[src/rtl/i2c_sensor_target_if.sv]
// I2C bus-side signals of the sensor target: open-drain SDA is modelled as a
// pull-low enable, SCL/SDA are the raw (unsynchronized) line levels.
interface i2c_sensor_target_if;
  logic scl_i;
  logic sda_i;
  logic sda_oe;

  modport master (output scl_i, output sda_i, input sda_oe);
  modport slave  (input scl_i, input sda_i, output sda_oe);
endinterface

[src/rtl/i2c_sensor_target.sv]
// I2C target exposing a 16-bit config register and five read-only colour/IR
// channels through an auto-incrementing 8-bit register pointer.
module i2c_sensor_target #(
  parameter logic [6:0] I2C_ADDR    = 7'h29,
  parameter int         SYNC_STAGES = 2
) (
  input  logic                  clk,
  input  logic                  rst,
  i2c_sensor_target_if.slave    bus,
  input  logic [15:0]           ch_clear,
  input  logic [15:0]           ch_red,
  input  logic [15:0]           ch_green,
  input  logic [15:0]           ch_blue,
  input  logic [15:0]           ch_ir,
  output logic [15:0]           cfg_reg,
  output logic                  busy
);

  typedef enum logic [2:0] {
    IDLE, ADDR, ADDR_ACK, WR_BYTE, WR_ACK, RD_BYTE, RD_ACK, WAIT_STOP
  } state_t;

  logic [SYNC_STAGES-1:0] scl_sync, sda_sync;
  logic scl_s, sda_s, scl_d, sda_d;
  logic scl_rise, scl_fall, start_det, stop_det;

  state_t      state, state_n;
  logic [3:0]  bit_cnt, bit_cnt_n;
  logic [7:0]  shreg, shreg_n;
  logic [7:0]  pointer, pointer_n;
  logic        byte_sel, byte_sel_n;
  logic        have_ptr, have_ptr_n;
  logic [7:0]  lsb_buf, lsb_buf_n;
  logic [15:0] snap, snap_n;
  logic [15:0] cfg_n;
  logic        sda_oe_q, sda_oe_n;
  logic        busy_q, busy_n;
  logic [15:0] reg_val;
  logic [7:0]  tx_byte;
  logic [2:0]  tx_idx;
  logic        rd_first_bit;

  // Synchronizers idle at 1 so reset release never looks like a START/STOP
  always_ff @(posedge clk or posedge rst) begin
    if (rst) begin
      scl_sync <= '1;
      sda_sync <= '1;
      scl_d    <= 1'b1;
      sda_d    <= 1'b1;
    end else begin
      scl_sync <= {scl_sync[SYNC_STAGES-2:0], bus.scl_i};
      sda_sync <= {sda_sync[SYNC_STAGES-2:0], bus.sda_i};
      scl_d    <= scl_s;
      sda_d    <= sda_s;
    end
  end

  assign scl_s     = scl_sync[SYNC_STAGES-1];
  assign sda_s     = sda_sync[SYNC_STAGES-1];
  assign scl_rise  = scl_s & ~scl_d;
  assign scl_fall  = ~scl_s & scl_d;
  assign start_det = scl_s & scl_d & sda_d & ~sda_s;
  assign stop_det  = scl_s & scl_d & ~sda_d & sda_s;

  always_comb begin
    reg_val = 16'h0000;
    case (pointer)
      8'h00:   reg_val = cfg_reg;
      8'h01:   reg_val = ch_clear;
      8'h02:   reg_val = ch_red;
      8'h03:   reg_val = ch_green;
      8'h04:   reg_val = ch_blue;
      8'h05:   reg_val = ch_ir;
      default: reg_val = 16'h0000;
    endcase
  end

  // The first bit of a read byte comes from a fresh snapshot on the LSB byte
  assign tx_byte      = byte_sel ? snap[15:8] : snap[7:0];
  assign tx_idx       = 3'd7 - bit_cnt[2:0];
  assign rd_first_bit = byte_sel ? snap[15] : reg_val[7];

  always_ff @(posedge clk or posedge rst) begin
    if (rst) begin
      state    <= IDLE;
      bit_cnt  <= 4'd0;
      shreg    <= 8'h00;
      pointer  <= 8'h00;
      byte_sel <= 1'b0;
      have_ptr <= 1'b0;
      lsb_buf  <= 8'h00;
      snap     <= 16'h0000;
      cfg_reg  <= 16'h0000;
      sda_oe_q <= 1'b0;
      busy_q   <= 1'b0;
    end else begin
      state    <= state_n;
      bit_cnt  <= bit_cnt_n;
      shreg    <= shreg_n;
      pointer  <= pointer_n;
      byte_sel <= byte_sel_n;
      have_ptr <= have_ptr_n;
      lsb_buf  <= lsb_buf_n;
      snap     <= snap_n;
      cfg_reg  <= cfg_n;
      sda_oe_q <= sda_oe_n;
      busy_q   <= busy_n;
    end
  end

  always_comb begin
    state_n    = state;
    bit_cnt_n  = bit_cnt;
    shreg_n    = shreg;
    pointer_n  = pointer;
    byte_sel_n = byte_sel;
    have_ptr_n = have_ptr;
    lsb_buf_n  = lsb_buf;
    snap_n     = snap;
    cfg_n      = cfg_reg;
    sda_oe_n   = sda_oe_q;
    busy_n     = busy_q;

    case (state)
      IDLE: ;
      ADDR: begin
        if (scl_rise) begin
          shreg_n   = {shreg[6:0], sda_s};
          bit_cnt_n = bit_cnt + 4'd1;
        end else if (scl_fall && bit_cnt == 4'd8) begin
          if (shreg[7:1] == I2C_ADDR) begin
            state_n  = ADDR_ACK;
            sda_oe_n = 1'b1;
            busy_n   = 1'b1;
          end else begin
            state_n  = WAIT_STOP;
            busy_n   = 1'b0;
          end
        end
      end
      ADDR_ACK: begin
        if (scl_fall) begin
          bit_cnt_n = 4'd0;
          if (shreg[0]) begin
            state_n  = RD_BYTE;
            if (!byte_sel) snap_n = reg_val;
            sda_oe_n = ~rd_first_bit;
          end else begin
            state_n    = WR_BYTE;
            sda_oe_n   = 1'b0;
            have_ptr_n = 1'b0;
          end
        end
      end
      WR_BYTE: begin
        if (scl_rise) begin
          shreg_n   = {shreg[6:0], sda_s};
          bit_cnt_n = bit_cnt + 4'd1;
        end else if (scl_fall && bit_cnt == 4'd8) begin
          state_n  = WR_ACK;
          sda_oe_n = 1'b1;
          if (!have_ptr) begin
            pointer_n  = shreg;
            have_ptr_n = 1'b1;
          end else if (!byte_sel) begin
            lsb_buf_n  = shreg;
            byte_sel_n = 1'b1;
          end else begin
            if (pointer == 8'h00) cfg_n = {shreg, lsb_buf};
            pointer_n  = pointer + 8'd1;
            byte_sel_n = 1'b0;
          end
        end
      end
      WR_ACK: begin
        if (scl_fall) begin
          state_n   = WR_BYTE;
          sda_oe_n  = 1'b0;
          bit_cnt_n = 4'd0;
        end
      end
      RD_BYTE: begin
        if (scl_rise) begin
          bit_cnt_n = bit_cnt + 4'd1;
        end else if (scl_fall) begin
          if (bit_cnt == 4'd8) begin
            state_n  = RD_ACK;
            sda_oe_n = 1'b0;
            if (byte_sel) begin
              pointer_n  = pointer + 8'd1;
              byte_sel_n = 1'b0;
            end else begin
              byte_sel_n = 1'b1;
            end
          end else begin
            sda_oe_n = ~tx_byte[tx_idx];
          end
        end
      end
      RD_ACK: begin
        sda_oe_n = 1'b0;
        if (scl_rise && sda_s) begin
          state_n = WAIT_STOP;
        end else if (scl_fall) begin
          state_n   = RD_BYTE;
          bit_cnt_n = 4'd0;
          if (!byte_sel) snap_n = reg_val;
          sda_oe_n  = ~rd_first_bit;
        end
      end
      WAIT_STOP: sda_oe_n = 1'b0;
      default:   state_n  = IDLE;
    endcase

    // Bus conditions override whatever the byte machinery decided
    if (start_det) begin
      state_n    = ADDR;
      bit_cnt_n  = 4'd0;
      sda_oe_n   = 1'b0;
      byte_sel_n = 1'b0;
    end else if (stop_det) begin
      state_n    = IDLE;
      bit_cnt_n  = 4'd0;
      sda_oe_n   = 1'b0;
      byte_sel_n = 1'b0;
      busy_n     = 1'b0;
    end
  end

  assign bus.sda_oe = sda_oe_q;
  assign busy       = busy_q;

endmodule

[src/flat_wrapper.sv]
// flat-port wrapper written by rule: the top's interface ports become plain ports
module i2c_sensor_target_flat 
#(
  parameter logic [6:0] I2C_ADDR    = 7'h29,
  parameter int         SYNC_STAGES = 2
)
  (clk, rst, ch_clear, ch_red, ch_green, ch_blue, ch_ir, cfg_reg, busy, bus_scl_i, bus_sda_i, bus_sda_oe);
  i2c_sensor_target_if bus_i ();
  input  logic clk;
  input  logic rst;
  input  logic [15:0] ch_clear;
  input  logic [15:0] ch_red;
  input  logic [15:0] ch_green;
  input  logic [15:0] ch_blue;
  input  logic [15:0] ch_ir;
  output logic [15:0] cfg_reg;
  output logic busy;
  input wire logic [$bits(bus_i.scl_i)-1:0] bus_scl_i;
  input wire logic [$bits(bus_i.sda_i)-1:0] bus_sda_i;
  output wire logic [$bits(bus_i.sda_oe)-1:0] bus_sda_oe;
  assign bus_i.scl_i = bus_scl_i;
  assign bus_i.sda_i = bus_sda_i;
  assign bus_sda_oe = bus_i.sda_oe;
  i2c_sensor_target #(.I2C_ADDR(I2C_ADDR), .SYNC_STAGES(SYNC_STAGES)) u_core (.clk(clk), .rst(rst), .bus(bus_i), .ch_clear(ch_clear), .ch_red(ch_red), .ch_green(ch_green), .ch_blue(ch_blue), .ch_ir(ch_ir), .cfg_reg(cfg_reg), .busy(busy));
endmodule
[config.mk]
export PLATFORM = ihp-sg13g2
export DESIGN_NAME = i2c_sensor_target_flat
export DESIGN_NICKNAME = d
export VERILOG_FILES = /design/src/rtl/i2c_sensor_target_if.sv /design/src/rtl/i2c_sensor_target.sv /design/src/flat_wrapper.sv
export SDC_FILE = /design/constraint.sdc
export NUM_CORES = 1
export LEC_CHECK = 0
export BUFFER_PORTS_ARGS = -buffer_cell sg13g2_buf_2
export CORE_MARGIN = 30
export CORE_UTILIZATION = 50
export CTS_CLUSTER_DIAMETER = 150
export DETAILED_ROUTE_END_ITERATION = 10
export PLACE_DENSITY = 0.79
export SLEW_MARGIN = 15
export SYNTH_ARGS = -nofsm -noshare
export SYNTH_HDL_FRONTEND = slang
export SYNTH_SLANG_ARGS = --single-unit
[constraint.sdc]
create_clock -name clk -period 2 [get_ports clk]
set_clock_uncertainty 0.2 [all_clocks]
set_input_delay 0.4 -clock clk [delete_from_list [all_inputs] [get_ports clk]]
set_output_delay 0.4 -clock clk [all_outputs]
set_load 0.01 [all_outputs]
* After elaboration in Yosys (flattened, before gate mapping)
Cells that the tools add are included.
** Word-level totals
- Input port bits :: 84
- Bits in registers :: 73
- Output and inout bits :: 18
- Logic and storage cells :: 171
** Cells by class
- Mux-type cells :: 76
- Bitwise gates (word level) :: 15
- Order comparisons :: 1
- Reductions and logical operators :: 23
- Add/sub/neg operators :: 3
- Equality and inequality tests :: 38
** Operator list (count)
- one-hot mux 16 bit (6 select lines) :: 1
- two-way mux 16 bit :: 5
- two-way mux 8 bit :: 8
- two-way mux 3 bit :: 15
- inequality test 4 x 1 -> 1 bit, second input constant :: 9
- two-way mux 1 bit :: 34
- one-hot mux 16 bit (2 select lines) :: 1
- two-way mux 4 bit :: 5
- one-hot mux 3 bit (6 select lines) :: 1
- equality test 8 x 2 -> 1 bit, second input constant :: 2
- equality test 8 x 3 -> 1 bit, second input constant :: 2
- one-hot mux 8 bit (2 select lines) :: 1
- AND reduction 5 bit :: 3
- equality test 3 bit, second input constant :: 4
- inequality test 2 x 1 -> 1 bit, second input constant :: 6
- inequality test 4 bit, second input constant :: 3
- one-hot mux 4 bit (3 select lines) :: 1
- AND reduction 6 bit :: 2
- AND reduction 11 bit :: 1
- AND reduction 10 bit :: 1
- nonzero test 9 bit :: 1
- adder 8 x 1 -> 8 bit, second input constant :: 1
- equality test 8 x 1 -> 1 bit, second input constant :: 1
- zero test 8 bit :: 1
- 25 further kinds :: 47

* Logic depth before layout (Yosys ltp)
Gate-level depths: netlist of the first run.
- Depth after elaboration :: 10
- Gate-level depth with buffers :: 10

* Worst setup path after synthesis of the first run
Ideal clock, no wire load.
- Path type :: reg-to-reg
- Start point :: reg u_core.scl_d
- End point :: reg u_core.cfg_reg[7]
- Data required time :: 1.682 ns
- Path slack :: 0.480 ns
- Arrival time :: 1.202 ns
- Period minus slack after synthesis :: 1.520 ns
- Cell stages (with the launch flop) :: 11
- Cell sequence :: dfrbpq_1 -> buf_8 -> nor2b_2 -> nand4_1 -> or2_1 -> buf_4 -> nor3_2 -> nand3_1 -> buf_4 -> buf_16 -> mux2_1
** Between the ends
- Word-level cells in the longest chain between the ends :: 4
** RTL lines
- start, declared :: line i2c_sensor_target.sv:24 : logic scl_s, sda_s, scl_d, sda_d;
- start signal, assigned :: line i2c_sensor_target.sv:53 : scl_d <= scl_s;
- inverter 1 bit :: line i2c_sensor_target.sv:60 : assign scl_rise = scl_s & ~scl_d;
- AND 1 bit :: line i2c_sensor_target.sv:60
- inverter 1 bit (no source line)
- AND reduction 6 bit (no source line) (*)
- end signal, assigned :: line i2c_sensor_target.sv:105 : cfg_reg <= cfg_n;
- end, declared :: line i2c_sensor_target.sv:15 : output logic [15:0] cfg_reg,
Mark *: on every way between the ends. The rest lies on a longest branch, timed or not.
A chain may end at the register's enable or synchronous reset.

* Final worst setup path of the first run
- Start point :: reg u_core.pointer[4]
- End point :: reg u_core.snap[1]
** Between the ends
- Word-level cells in the longest chain between the ends :: 6
** RTL lines
- start, declared :: line i2c_sensor_target.sv:30 : logic [7:0] pointer, pointer_n;
- start signal, assigned :: line i2c_sensor_target.sv:100 : pointer <= pointer_n;
- equality test 8 x 3 -> 1 bit (tied with other cells) :: line i2c_sensor_target.sv:67 : case (pointer)
- one-hot mux 16 bit (6 select lines) (*) :: line i2c_sensor_target.sv:67
- two-way mux 16 bit (*) :: line i2c_sensor_target.sv:146, i2c_sensor_target.sv:207
- two-way mux 16 bit, on equally long branches :: line i2c_sensor_target.sv:204, i2c_sensor_target.sv:144
- two-way mux 16 bit, on equally long branches :: line i2c_sensor_target.sv:202, i2c_sensor_target.sv:142
- one-hot mux 16 bit (2 select lines) (*) :: line i2c_sensor_target.sv:124 : case (state)
- end signal, assigned :: line i2c_sensor_target.sv:104 : snap <= snap_n;
- end, declared :: line i2c_sensor_target.sv:34 : logic [15:0] snap, snap_n;
Mark *: on every way between the ends. The rest lies on a longest branch, timed or not. The select of a mux whose other input is x is not followed.

==> results of run 1 <==
==> power by group through the flow <==
stage	clock [mW]	sequential [mW]	combinational, mW
5_1_grt	1.08	2.36	0.792
6_report	1.01	2.34	0.726
3_5_place_dp	0	2.36	0.706
3_3_place_gp	0	2.36	0.697
4_1_cts	1.03	2.34	0.713
2_1_floorplan	0	2.27	0.570
==> per-stage QoR <==
stage | instances | util | cell area [um2]
finish | 596 | 0.6117 | 9163
global route | 596 | 0.6117 | 9163
CTS | 596 | 0.6117 | 9163
detailed placement | 568 | 0.5786 | 8667
global placement | 568 | 0.5786 | 8667
floorplan | 458 | - | 7757
==> logic make-up (layout without fill, tap and decap cells) <==
logic type,Yosys count,after routing,share of synthesized area
AND/OR/NAND/NOR,150,150,0.1741
flip-flops,73,73,0.4613
buffers and inverters,63,201,0.06319
multiplexers,59,59,0.1509
AO/OA/AOI/OAI,110,110,0.1449
XOR/XNOR,3,3,0.005617
==> final cells by class <==
cell class	count	area share
clock buffer	17	0.04277
clock inverter	7	0.004158
inverter	24	0.01446
multi-input combinational	322	0.4026
sequential	73	0.3903
timing repair buffer	153	0.1457
==> worst max-delay path: cells and delay by family (launching register included) <==
kind	cells	cell delay, ps
buffers and inverters	1	240
DFF	1	210
muxes	1	100
and+or+nand+nor	4	840
AOI/OAI and AO/OA	1	120
==> synth_stat cells <==
cell type  count
mux4_1         5
and2_1        10
nand4_1        6
o21ai_1       33
nor3_1         7
nor2b_2        1
a221oi_1       7
nor2b_1       12
or3_1          2
mux2_1        54
and3_1         1
dfrbpq_1      73
a22oi_1       43
buf_2          4
xor2_1         1
nor2_2         1
xnor2_1        2
buf_8          1
or4_1          1
nor3_2         2
nor4_1         6
buf_4          2
nor4_2         2
inv_1         24
nand3b_1       2
or2_1          5
a21o_1         3
nand3_1       19
a21oi_1       24
buf_1         31
buf_16         1
nand2b_1       9
and4_1         2
nand2_1       35
nor2_1        27
==> placed cells by master (no fill, tap or decap), types with 3 or more instances in the layout <==
cell / instances
dlygate4sd3_1: 4
nand4_1: 6
or2_1: 5
mux4_1: 5
dfrbpq_1: 73
mux2_1: 54
inv_1: 30
and2_1: 10
buf_2: 104
a21oi_1: 24
nand3_1: 19
buf_1: 45
buf_8: 16
nand2b_1: 9
nor2_1: 27
a22oi_1: 43
nand2_1: 35
o21ai_1: 33
nor2b_1: 12
nor3_1: 7
a221oi_1: 7
a21o_1: 3
nor4_1: 6
==> layer usage <==
layer | GRT usage | part of all wire | vias up
Metal1 | - | - | 1980
Metal2 | 0.2023 | 0.54 | 1854
Metal3 | 0.1062 | 0.40 | 193
Metal4 | 0 | 0.056 | 4
Metal5 | 0 | 0.0014 | -
==> how the worst min path moves through the flow <==
stage	startpoint	endpoint	slack, ps
floorplan	u_core.scl_sync[0]	u_core.scl_sync[1]	-20
global placement	u_core.sda_sync[0]	u_core.sda_sync[1]	-20
detailed placement	u_core.sda_sync[0]	u_core.sda_sync[1]	-20
CTS	u_core.scl_sync[1]	u_core.scl_d	40
global route	u_core.scl_sync[1]	u_core.scl_d	50
finish	u_core.scl_sync[1]	u_core.scl_d	40
==> metrics.txt, run 1 <==
FF-to-FF End=u_core.snap[1]; CP endpoint=u_core.snap[1]; Slew HR=0.8664; CTS Hold Bufs=4; synthesized net count=542; total number of vias=4,031; Clk pin slew, worst setup/hold paths=30 ps; Max FO, Critical Path=8; routed length on Metal2=10.18 mm; Max Transition Viols Final=0; CP max stage delay=300 ps; CTS sink count=73; DR iter-0 viols=320; Critical Path AT=1840 ps; CTS Buffer Depth=2; sw power=0.9446 mW; Reg2Reg Launch Point=u_core.pointer[4]; Int Pwr=3.135 mW; crit end category=flop; # rows=32; DP HPWL=15.31 mm; PortBufs=101; Core ar.=14,980 um2; Final WS setup=172.3 ps; average wire per standard cell=31.37 um; Reg area=3576 um2; post-synthesis sequential area ratio=0.4613; switch share=0.2315; drt via density=6.763; fin crit share=0.9138; failing checks=max-fanout violations; vias in the first global route=4,029; # DRC=0; Filler cells=780; Total Routed Length=18.70 mm; status=finished, violations left; cts bufs inserted=17; RSZ-0062 raised after global routing=false; final setup fails=0; max-fanout violation count=1; leading area contributor after synthesis=dfrbpq_1; die height=184.5 um; share of cells above drive strength 1=0.2148; first-pass GRT wire length=28.24 mm; register bit count reported by yosys=73; minimum clock period=1828 ps; routed wl Metal3=7.441 mm; n_taps=0; Global Route Usage Sum=0.07447; power share of the clock group=0.248; Crit. Startpoint=u_core.pointer[4]; Slowest-stage cell, CP=nor4_2; Final ANT Viol Nets=0; antenna violations before repair=0; nets=675; setup_tns=0 ps; gp weighted congestion=0.5181; sequential power share=0.574; pre-CTS setup slack=185.0 ps; pin count of the biggest net entering global routing=17; antenna fix cells=0; initial core utilization=0.5177; dominant cells by area after synthesis=dfrbpq_1 46%, mux2_1 13%, a22oi_1 6.0%; CTS tree=built; Slew @ Worst Pin=335.1 ps; Max VDD drop=13.04 mV; post-CTS setup buffers=0; P&R area growth vs syn=18.16%; CP startpoint kind=flop; H-tree Lvls=4; Comb power frac=0.178; Die ar.=34,050 um2; top-area cell type share of the netlist area=0.4613; I/O pin cnt=102; Mapped Area=7755 um2; Netlist cell types=35; gr ovfl total=0; WL Metal4=1.050 mm; total of max-cap violations=0; required time of the critical path=2010 ps; Avg Inst Size Synth=16.93 um2; Hold Crit Class=flop to flop; Die X=184.5 um; synth warn=1; Power, Total=4.080 mW; cell breakdown of the critical path=or4_1 -> nand2b_1 -> nor4_2 -> buf_1 -> a22oi_1 -> nand3_1 -> mux2_1; CTS root buf=buf_4; First-pass DRT Iterations=7; final hold slack=41.02 ps; Hold Fails Final Rpt=0; Worst Path Class, Setup=flop to flop; post-cts resize count=0; Clock Latency Late Sink=330 ps; Mapped Cells=458; Reg2Reg Setup Slack=170 ps; leakage dissipation=418.0 nW; max frequency=547.1 MHz; Multi-input gate area=3689 um2; Reg2Reg Depth=7; hold path cells=0; P per Cell Area=445.3 nW/um2
Power figures use the tool's default switching activity.
==> run 2, diff against run 1 <==
--- a/config.mk
+++ b/config.mk
@@ -7,7 +7,7 @@
 export LEC_CHECK = 0
 export BUFFER_PORTS_ARGS = -buffer_cell sg13g2_buf_2
 export CORE_MARGIN = 30
-export CORE_UTILIZATION = 50
+export CORE_UTILIZATION = 52
 export CTS_CLUSTER_DIAMETER = 150
 export DETAILED_ROUTE_END_ITERATION = 10
 export PLACE_DENSITY = 0.79
==> constraint.sdc (replaced) <==
create_clock -name clk -period 1.9 [get_ports clk]
set_clock_uncertainty 0.2 [all_clocks]
set_input_delay 0.38 -clock clk [delete_from_list [all_inputs] [get_ports clk]]
set_output_delay 0.38 -clock clk [all_outputs]
set_load 0.01 [all_outputs]
==> metrics.txt, run 2 (synthesis results as in run 1) <==
status=finished, violations left (unchanged); failing checks=negative hold slack, max-fanout violations (was max-fanout violations); First-pass DRT Iterations=5 (was 7); share of cells above drive strength 1=0.2184 (was 0.2148); CP top delay family=simple AND/OR/NAND/NOR gates (unchanged); Worst Path Class, Setup=flop to flop (unchanged); CP startpoint kind=flop (unchanged); Max Transition Viols Final=0 (unchanged); first-pass GRT wire length=28.14 mm (was 28.24 mm); WL Metal4=1.015 mm (was 1.050 mm); leakage dissipation=400.5 nW (was 418.0 nW); Die X=182.1 um (was 184.5 um); Clk pin slew, worst setup/hold paths=30 ps (about the same); Final WS setup=158.2 ps (was 172.3 ps); # DRC=0 (unchanged); top layer in use=Metal4 (was Metal5); Multi-input gate area=3700 um2 (was 3689 um2); routed length on Metal2=10.60 mm (was 10.18 mm); P&R area growth vs syn=19.68% (was 18.16%); DP HPWL=15.24 mm (was 15.31 mm); Slew HR=0.8790 (was 0.8664); Hold Fails Final Rpt=1 (was 0); gr ovfl total=0 (unchanged); CTS root buf=buf_4 (unchanged); final setup fails=0 (unchanged); commonest non-fill, non-tap cell in the layout=buf_2 (unchanged); minimum clock period=1742 ps (was 1828 ps); gp weighted congestion=0.5063 (was 0.5181); power share of the clock group=0.248 (about the same); RSZ-0062 raised after global routing=false (unchanged); Core ar.=14,690 um2 (was 14,980 um2); initial core utilization=0.5279 (was 0.5177); cts bufs inserted=17 (unchanged); routed wl Metal3=6.945 mm (was 7.441 mm); cell breakdown of the critical path=or4_1 -> nand2b_1 -> nor4_2 -> buf_1 -> a22oi_1 -> nand3_1 -> mux2_1 (unchanged); switch share=0.2342 (was 0.2315); Final Util=0.6318 (was 0.6117); average wire per standard cell=30.47 um (was 31.37 um); total number of vias=4,056 (was 4,031); CTS tree=built (unchanged); Max FO, Critical Path=8 (unchanged); total of max-cap violations=0 (unchanged); PortBufs=101 (unchanged); most frequent cells in the layout=107 x buf_2, 73 x dfrbpq_1, 55 x buf_1, 54 x mux2_1, 43 x a22oi_1 (was 104 x buf_2, 73 x dfrbpq_1, 54 x mux2_1, 45 x buf_1, 43 x a22oi_1); Clock Latency Late Sink=330 ps (about the same); nets=688 (was 675); antenna fix cells=0 (unchanged); Slew @ Worst Pin=303.5 ps (was 335.1 ps); fin crit share=0.9167 (was 0.9138); Worst Path Buf+Inv=1 (unchanged); Global Route Usage Sum=0.07501 (was 0.07447); die height=182.1 um (was 184.5 um); Reg area=3576 um2 (unchanged); # rows=32 (unchanged); n_taps=0 (unchanged); vias in the first global route=4,015 (was 4,029); setup_tns=0 ps (unchanged); Filler cells=722 (was 780); Finished Layout Cells=609 (was 596); antenna violations before repair=0 (unchanged); Slowest-stage cell, CP=or4_1 (was nor4_2); final hold slack=-1.314 ps (was 41.02 ps); P per Cell Area=465.3 nW/um2 (was 445.3 nW/um2); Comb power frac=0.186 (was 0.178); H-tree Lvls=4 (unchanged); CTS sink count=73 (unchanged); Final ANT Viol Nets=0 (unchanged); Total Routed Length=18.56 mm (was 18.70 mm); pre-CTS setup slack=73.27 ps (was 185.0 ps); CP max stage delay=240 ps (was 300 ps); crit end category=flop (unchanged); Die ar.=33,170 um2 (was 34,050 um2); DR iter-0 viols=314 (was 320); sequential power share=0.567 (was 0.574); pin count of the biggest net entering global routing=17 (unchanged); Max VDD drop=5.811 mV (was 13.04 mV); Placed Cells=577 (was 568); CTS Buffer Depth=2 (unchanged); Critical Path AT=1760 ps (was 1840 ps); drt via density=6.660 (was 6.763); Power, Total=4.318 mW (was 4.080 mW); Int Pwr=3.306 mW (was 3.135 mW); I/O pin cnt=102 (unchanged); max frequency=574.1 MHz (was 547.1 MHz); max-fanout violation count=1 (unchanged); Hold Crit Class=flop to flop (unchanged); sw power=1.011 mW (was 0.9446 mW); required time of the critical path=1920 ps (was 2010 ps)
==> run 2: cell types whose count changed in the layout (fill, tap and decap cells not counted) <==
| cell | before | now |
|---|---|---|
| buf_8 | 16 | 17 |
| nor4_2 | 2 | 3 |
| nor4_1 | 6 | 5 |
| dlygate4sd3_1 | 4 | 3 |
| buf_1 | 45 | 55 |
| buf_2 | 104 | 107 |
==> run 2: final cells by class <==
| class | instances | share of cell area |
|---|---|---|
| Multi-Input combinational cell | 322 | 0.3986 |
| Sequential cell | 73 | 0.3853 |
| Clock inverter | 7 | 0.004106 |
| Clock buffer | 17 | 0.04223 |
| Inverter | 24 | 0.01427 |
| Timing Repair Buffer | 166 | 0.1554 |
==> run 2: per-stage QoR <==
step | area, um2 | hold slack (ps)
6_report | 9281 | -1.314
3_5_place_dp | 8753 | -10.19
5_1_grt | 9281 | 10.68
3_3_place_gp | 8753 | -12.68
2_1_floorplan | 7757 | -16.42
4_1_cts | 9232 | 0.2814
==> run 2: final timing paths <==
kind,from,endpoint,slack (ps),cells past startpoint
max,u_core.pointer[4],u_core.snap[5],160,7
min,u_core.scl_sync[0],u_core.scl_sync[1],-1,0
max reg2reg,u_core.pointer[4],u_core.snap[5],160,7
min reg2reg,u_core.scl_sync[0],u_core.scl_sync[1],-1,0
max in group asynchronous,rst,u_core.scl_d,900,4
min in group asynchronous,rst,u_core.pointer[7],120,2
==> run 2: layer usage <==
metal,global-route usage,vias to the layer above
Metal2,0.2091,1854
Metal3,0.1006,191
Metal5,0,-
Metal4,0.002913,0
Metal1,-,2011
==> run 2: timing repair <==
item	4_1_cts	5_1_grt
setup endpoints to repair	0	15
setup buffers	0	5
gates resized for setup	0	2
hold buffers	3	0
hold endpoints to repair	3	0
==> run 2: worst register-to-register path, stage by stage (launching register included) <==
cell      delay [ps]
dfrbpq_1         210
or4_1            240
nand2b_1         230
nor4_2           210
buf_1            220
a22oi_1          130
nand3_1           90
mux2_1           100
==> run 2: power by group through the flow <==
| stage | registers (mW) | logic [mW] | clock network (mW) |
|---|---|---|---|
| 2_1_floorplan | 2.39 | 0.600 | 0 |
| 3_3_place_gp | 2.47 | 0.760 | 0 |
| 3_5_place_dp | 2.48 | 0.776 | 0 |
| 4_1_cts | 2.45 | 0.784 | 1.08 |
| 5_1_grt | 2.47 | 0.880 | 1.13 |
| 6_report | 2.45 | 0.801 | 1.07 |
==> run 3, diff against run 2 <==
--- a/config.mk
+++ b/config.mk
@@ -6,8 +6,7 @@
 export NUM_CORES = 1
 export LEC_CHECK = 0
 export BUFFER_PORTS_ARGS = -buffer_cell sg13g2_buf_2
-export CORE_MARGIN = 30
-export CORE_UTILIZATION = 52
+export CORE_UTILIZATION = 50
 export CTS_CLUSTER_DIAMETER = 150
 export DETAILED_ROUTE_END_ITERATION = 10
 export PLACE_DENSITY = 0.79
==> constraint.sdc (replaced) <==
create_clock -name clk -period 1.6 [get_ports clk]
set_clock_uncertainty 0.2 [all_clocks]
set_input_delay 0.32 -clock clk [delete_from_list [all_inputs] [get_ports clk]]
set_output_delay 0.32 -clock clk [all_outputs]
set_load 0.01 [all_outputs]
==> metrics.txt, run 3 (synthesis results as in run 1) <==
status=finished, violations left (unchanged); failing checks=max-fanout violations (was negative hold slack, max-fanout violations); DP HPWL=14.45 mm (was 15.24 mm); Clock Latency Late Sink=330 ps (about the same); DR iter-0 viols=363 (was 314); vias in the first global route=4,126 (was 4,015); fin crit share=0.9729 (was 0.9167); final setup fails=0 (unchanged); final hold slack=46.90 ps (was -1.314 ps); sequential power share=0.559 (was 0.567); CTS Buffer Depth=2 (unchanged); global routing Metal2 resource utilization=0.2549 (was 0.2091); Comb power frac=0.195 (was 0.186); routed wl Metal3=7.550 mm (was 6.945 mm); Core ar.=14,980 um2 (was 14,690 um2); WL Metal4=1.128 mm (was 1.015 mm); GR Util Metal3=0.1452 (was 0.1006); crit end category=flop (unchanged); commonest non-fill, non-tap cell in the layout=buf_2 (unchanged); max-fanout violation count=1 (unchanged); Int Pwr=3.967 mW (was 3.306 mW); setup_tns=0 ps (unchanged); cts bufs inserted=17 (unchanged); Clk pin slew, worst setup/hold paths=30 ps (about the same); pre-CTS setup slack=-26.89 ps (was 73.27 ps); GRT Max-Usage Layer=Metal2 (unchanged); share of cells above drive strength 1=0.2591 (was 0.2184); antenna fix cells=0 (unchanged); initial core utilization=0.5177 (was 0.5279); Worst Path Class, Setup=flop to flop (unchanged); pin count of the biggest net entering global routing=17 (unchanged); I/O pin cnt=102 (unchanged); Power, Total=5.189 mW (was 4.318 mW); CTS tree=built (unchanged); total of max-cap violations=0 (unchanged); Global Route Usage Sum=0.09673 (was 0.07501); CTS root buf=buf_4 (unchanged); switch share=0.2355 (was 0.2342); CP startpoint kind=flop (unchanged); first-pass GRT wire length=28.14 mm (about the same); Hold Fails Final Rpt=0 (was 1); First-pass DRT Iterations=5 (unchanged); gr ovfl total=0 (unchanged); sw power=1.222 mW (was 1.011 mW); P per Cell Area=539.8 nW/um2 (was 465.3 nW/um2); Total Routed Length=18.51 mm (was 18.56 mm); routed length on Metal2=9.797 mm (was 10.60 mm); PortBufs=101 (unchanged); leakage dissipation=404.2 nW (was 400.5 nW); P&R area growth vs syn=23.96% (was 19.68%); RSZ-0062 raised after global routing=true (was false); Slew HR=0.8737 (was 0.8790); CTS sink count=73 (unchanged); Max Transition Viols Final=0 (unchanged); Final ANT Viol Nets=0 (unchanged); power share of the clock group=0.246 (was 0.248); most frequent cells in the layout=122 x buf_2, 70 x dfrbpq_1, 54 x mux2_1, 51 x buf_1, 43 x a22oi_1 (was 107 x buf_2, 73 x dfrbpq_1, 55 x buf_1, 54 x mux2_1, 43 x a22oi_1); nets=708 (was 688); Slew @ Worst Pin=316.6 ps (was 303.5 ps); Post-DP Area=8901 um2 (was 8753 um2); max frequency=642.4 MHz (was 574.1 MHz); antenna violations before repair=0 (unchanged); routing usage on Metal4=0 (was 0.002913); minimum clock period=1557 ps (was 1742 ps); drt via density=6.679 (was 6.660); n_taps=0 (unchanged); gp weighted congestion=0.5952 (was 0.5063); Die X=159.5 um (was 182.1 um); # rows=32 (unchanged); Max FO, Critical Path=5 (was 8); average wire per standard cell=29.42 um (was 30.47 um); design area=9613 um2 (was 9281 um2); # DRC=0 (unchanged); Die ar.=25,450 um2 (was 33,170 um2); die height=159.5 um (was 182.1 um); Max VDD drop=7.015 mV (was 5.811 mV); Critical Path AT=1560 ps (was 1760 ps); Filler cells=729 (was 722); required time of the critical path=1600 ps (was 1920 ps); Final WS setup=43.33 ps (was 158.2 ps); total number of vias=4,201 (was 4,056); H-tree Lvls=4 (unchanged); Hold Crit Class=input port to flop (was flop to flop)
[run 3: cell types whose count changed in the layout (fill, tap and decap cells not counted), sizes merged]
cell	previous run	this run
buf	180	199
dlygate4sd3	3	4
[run 3: worst paths after layout]
kind | cells after the start | endpoint | from | slack [ps]
min in group asynchronous | 2 | u_core.pointer[7] | rst | 80
hold / removal | 3 | u_core.snap[12] | ch_red[12] | 50
hold reg to reg | 2 | u_core.pointer[6] | u_core.pointer[6] | 110
setup reg to reg | 9 | u_core.cfg_reg[11] | u_core.scl_sync[1] | 40
setup / recovery | 9 | u_core.cfg_reg[11] | u_core.scl_sync[1] | 40
max in group asynchronous | 4 | u_core.cfg_reg[11] | rst | 740
[run 3: final cells by class]
class | instances | area [um2] | share of cell area
Clock buffer | 17 | 391.9 | 0.04077
Clock inverter | 7 | 38.10 | 0.003964
Inverter | 24 | 132.5 | 0.01378
Multi-Input combinational cell | 322 | 3710 | 0.3860
Sequential cell | 73 | 3582 | 0.3726
Timing Repair Buffer | 186 | 1758 | 0.1829
[run 3: through the flow]
stage,instances,utilization
after floorplan,458,-
after global placement,591,0.5942
after detailed placement,591,0.5942
after CTS,620,0.6280
after global routing,629,0.6417
final,629,0.6417
[run 3: timing repair]
item                                    4_1_cts  5_1_grt
endpoints found under the hold margin         4        0
hold buffers                                  4        0
resized for setup                             1       29
endpoints found under the setup margin        8       52
setup buffers                                 1        9
pin swaps                                     1       22
[run 3: worst max-delay path: stages, from the launching register on]
cell and delay [ps]:
dfrbpq_1 180, nor2b_2 130, nand4_1 120, buf_2 120, or2_1 120, nor3_2 70, nand3_1 110, buf_4 130
buf_8 90, mux2_1 140
[run 3: routing by layer]
metal	share of wire	up-vias
Metal1	-	2045
Metal3	0.41	194
Metal2	0.53	1957
Metal4	0.061	5
Metal5	0.0016	-
[run 3: power groups by stage]
stage	sequential (mW)	clock, mW	combinational (mW)
6_report	2.90	1.28	1.01
3_5_place_dp	2.92	0	0.940
5_1_grt	2.92	1.38	1.11
2_1_floorplan	2.83	0	0.712
3_3_place_gp	2.92	0	0.915
4_1_cts	2.90	1.29	0.949
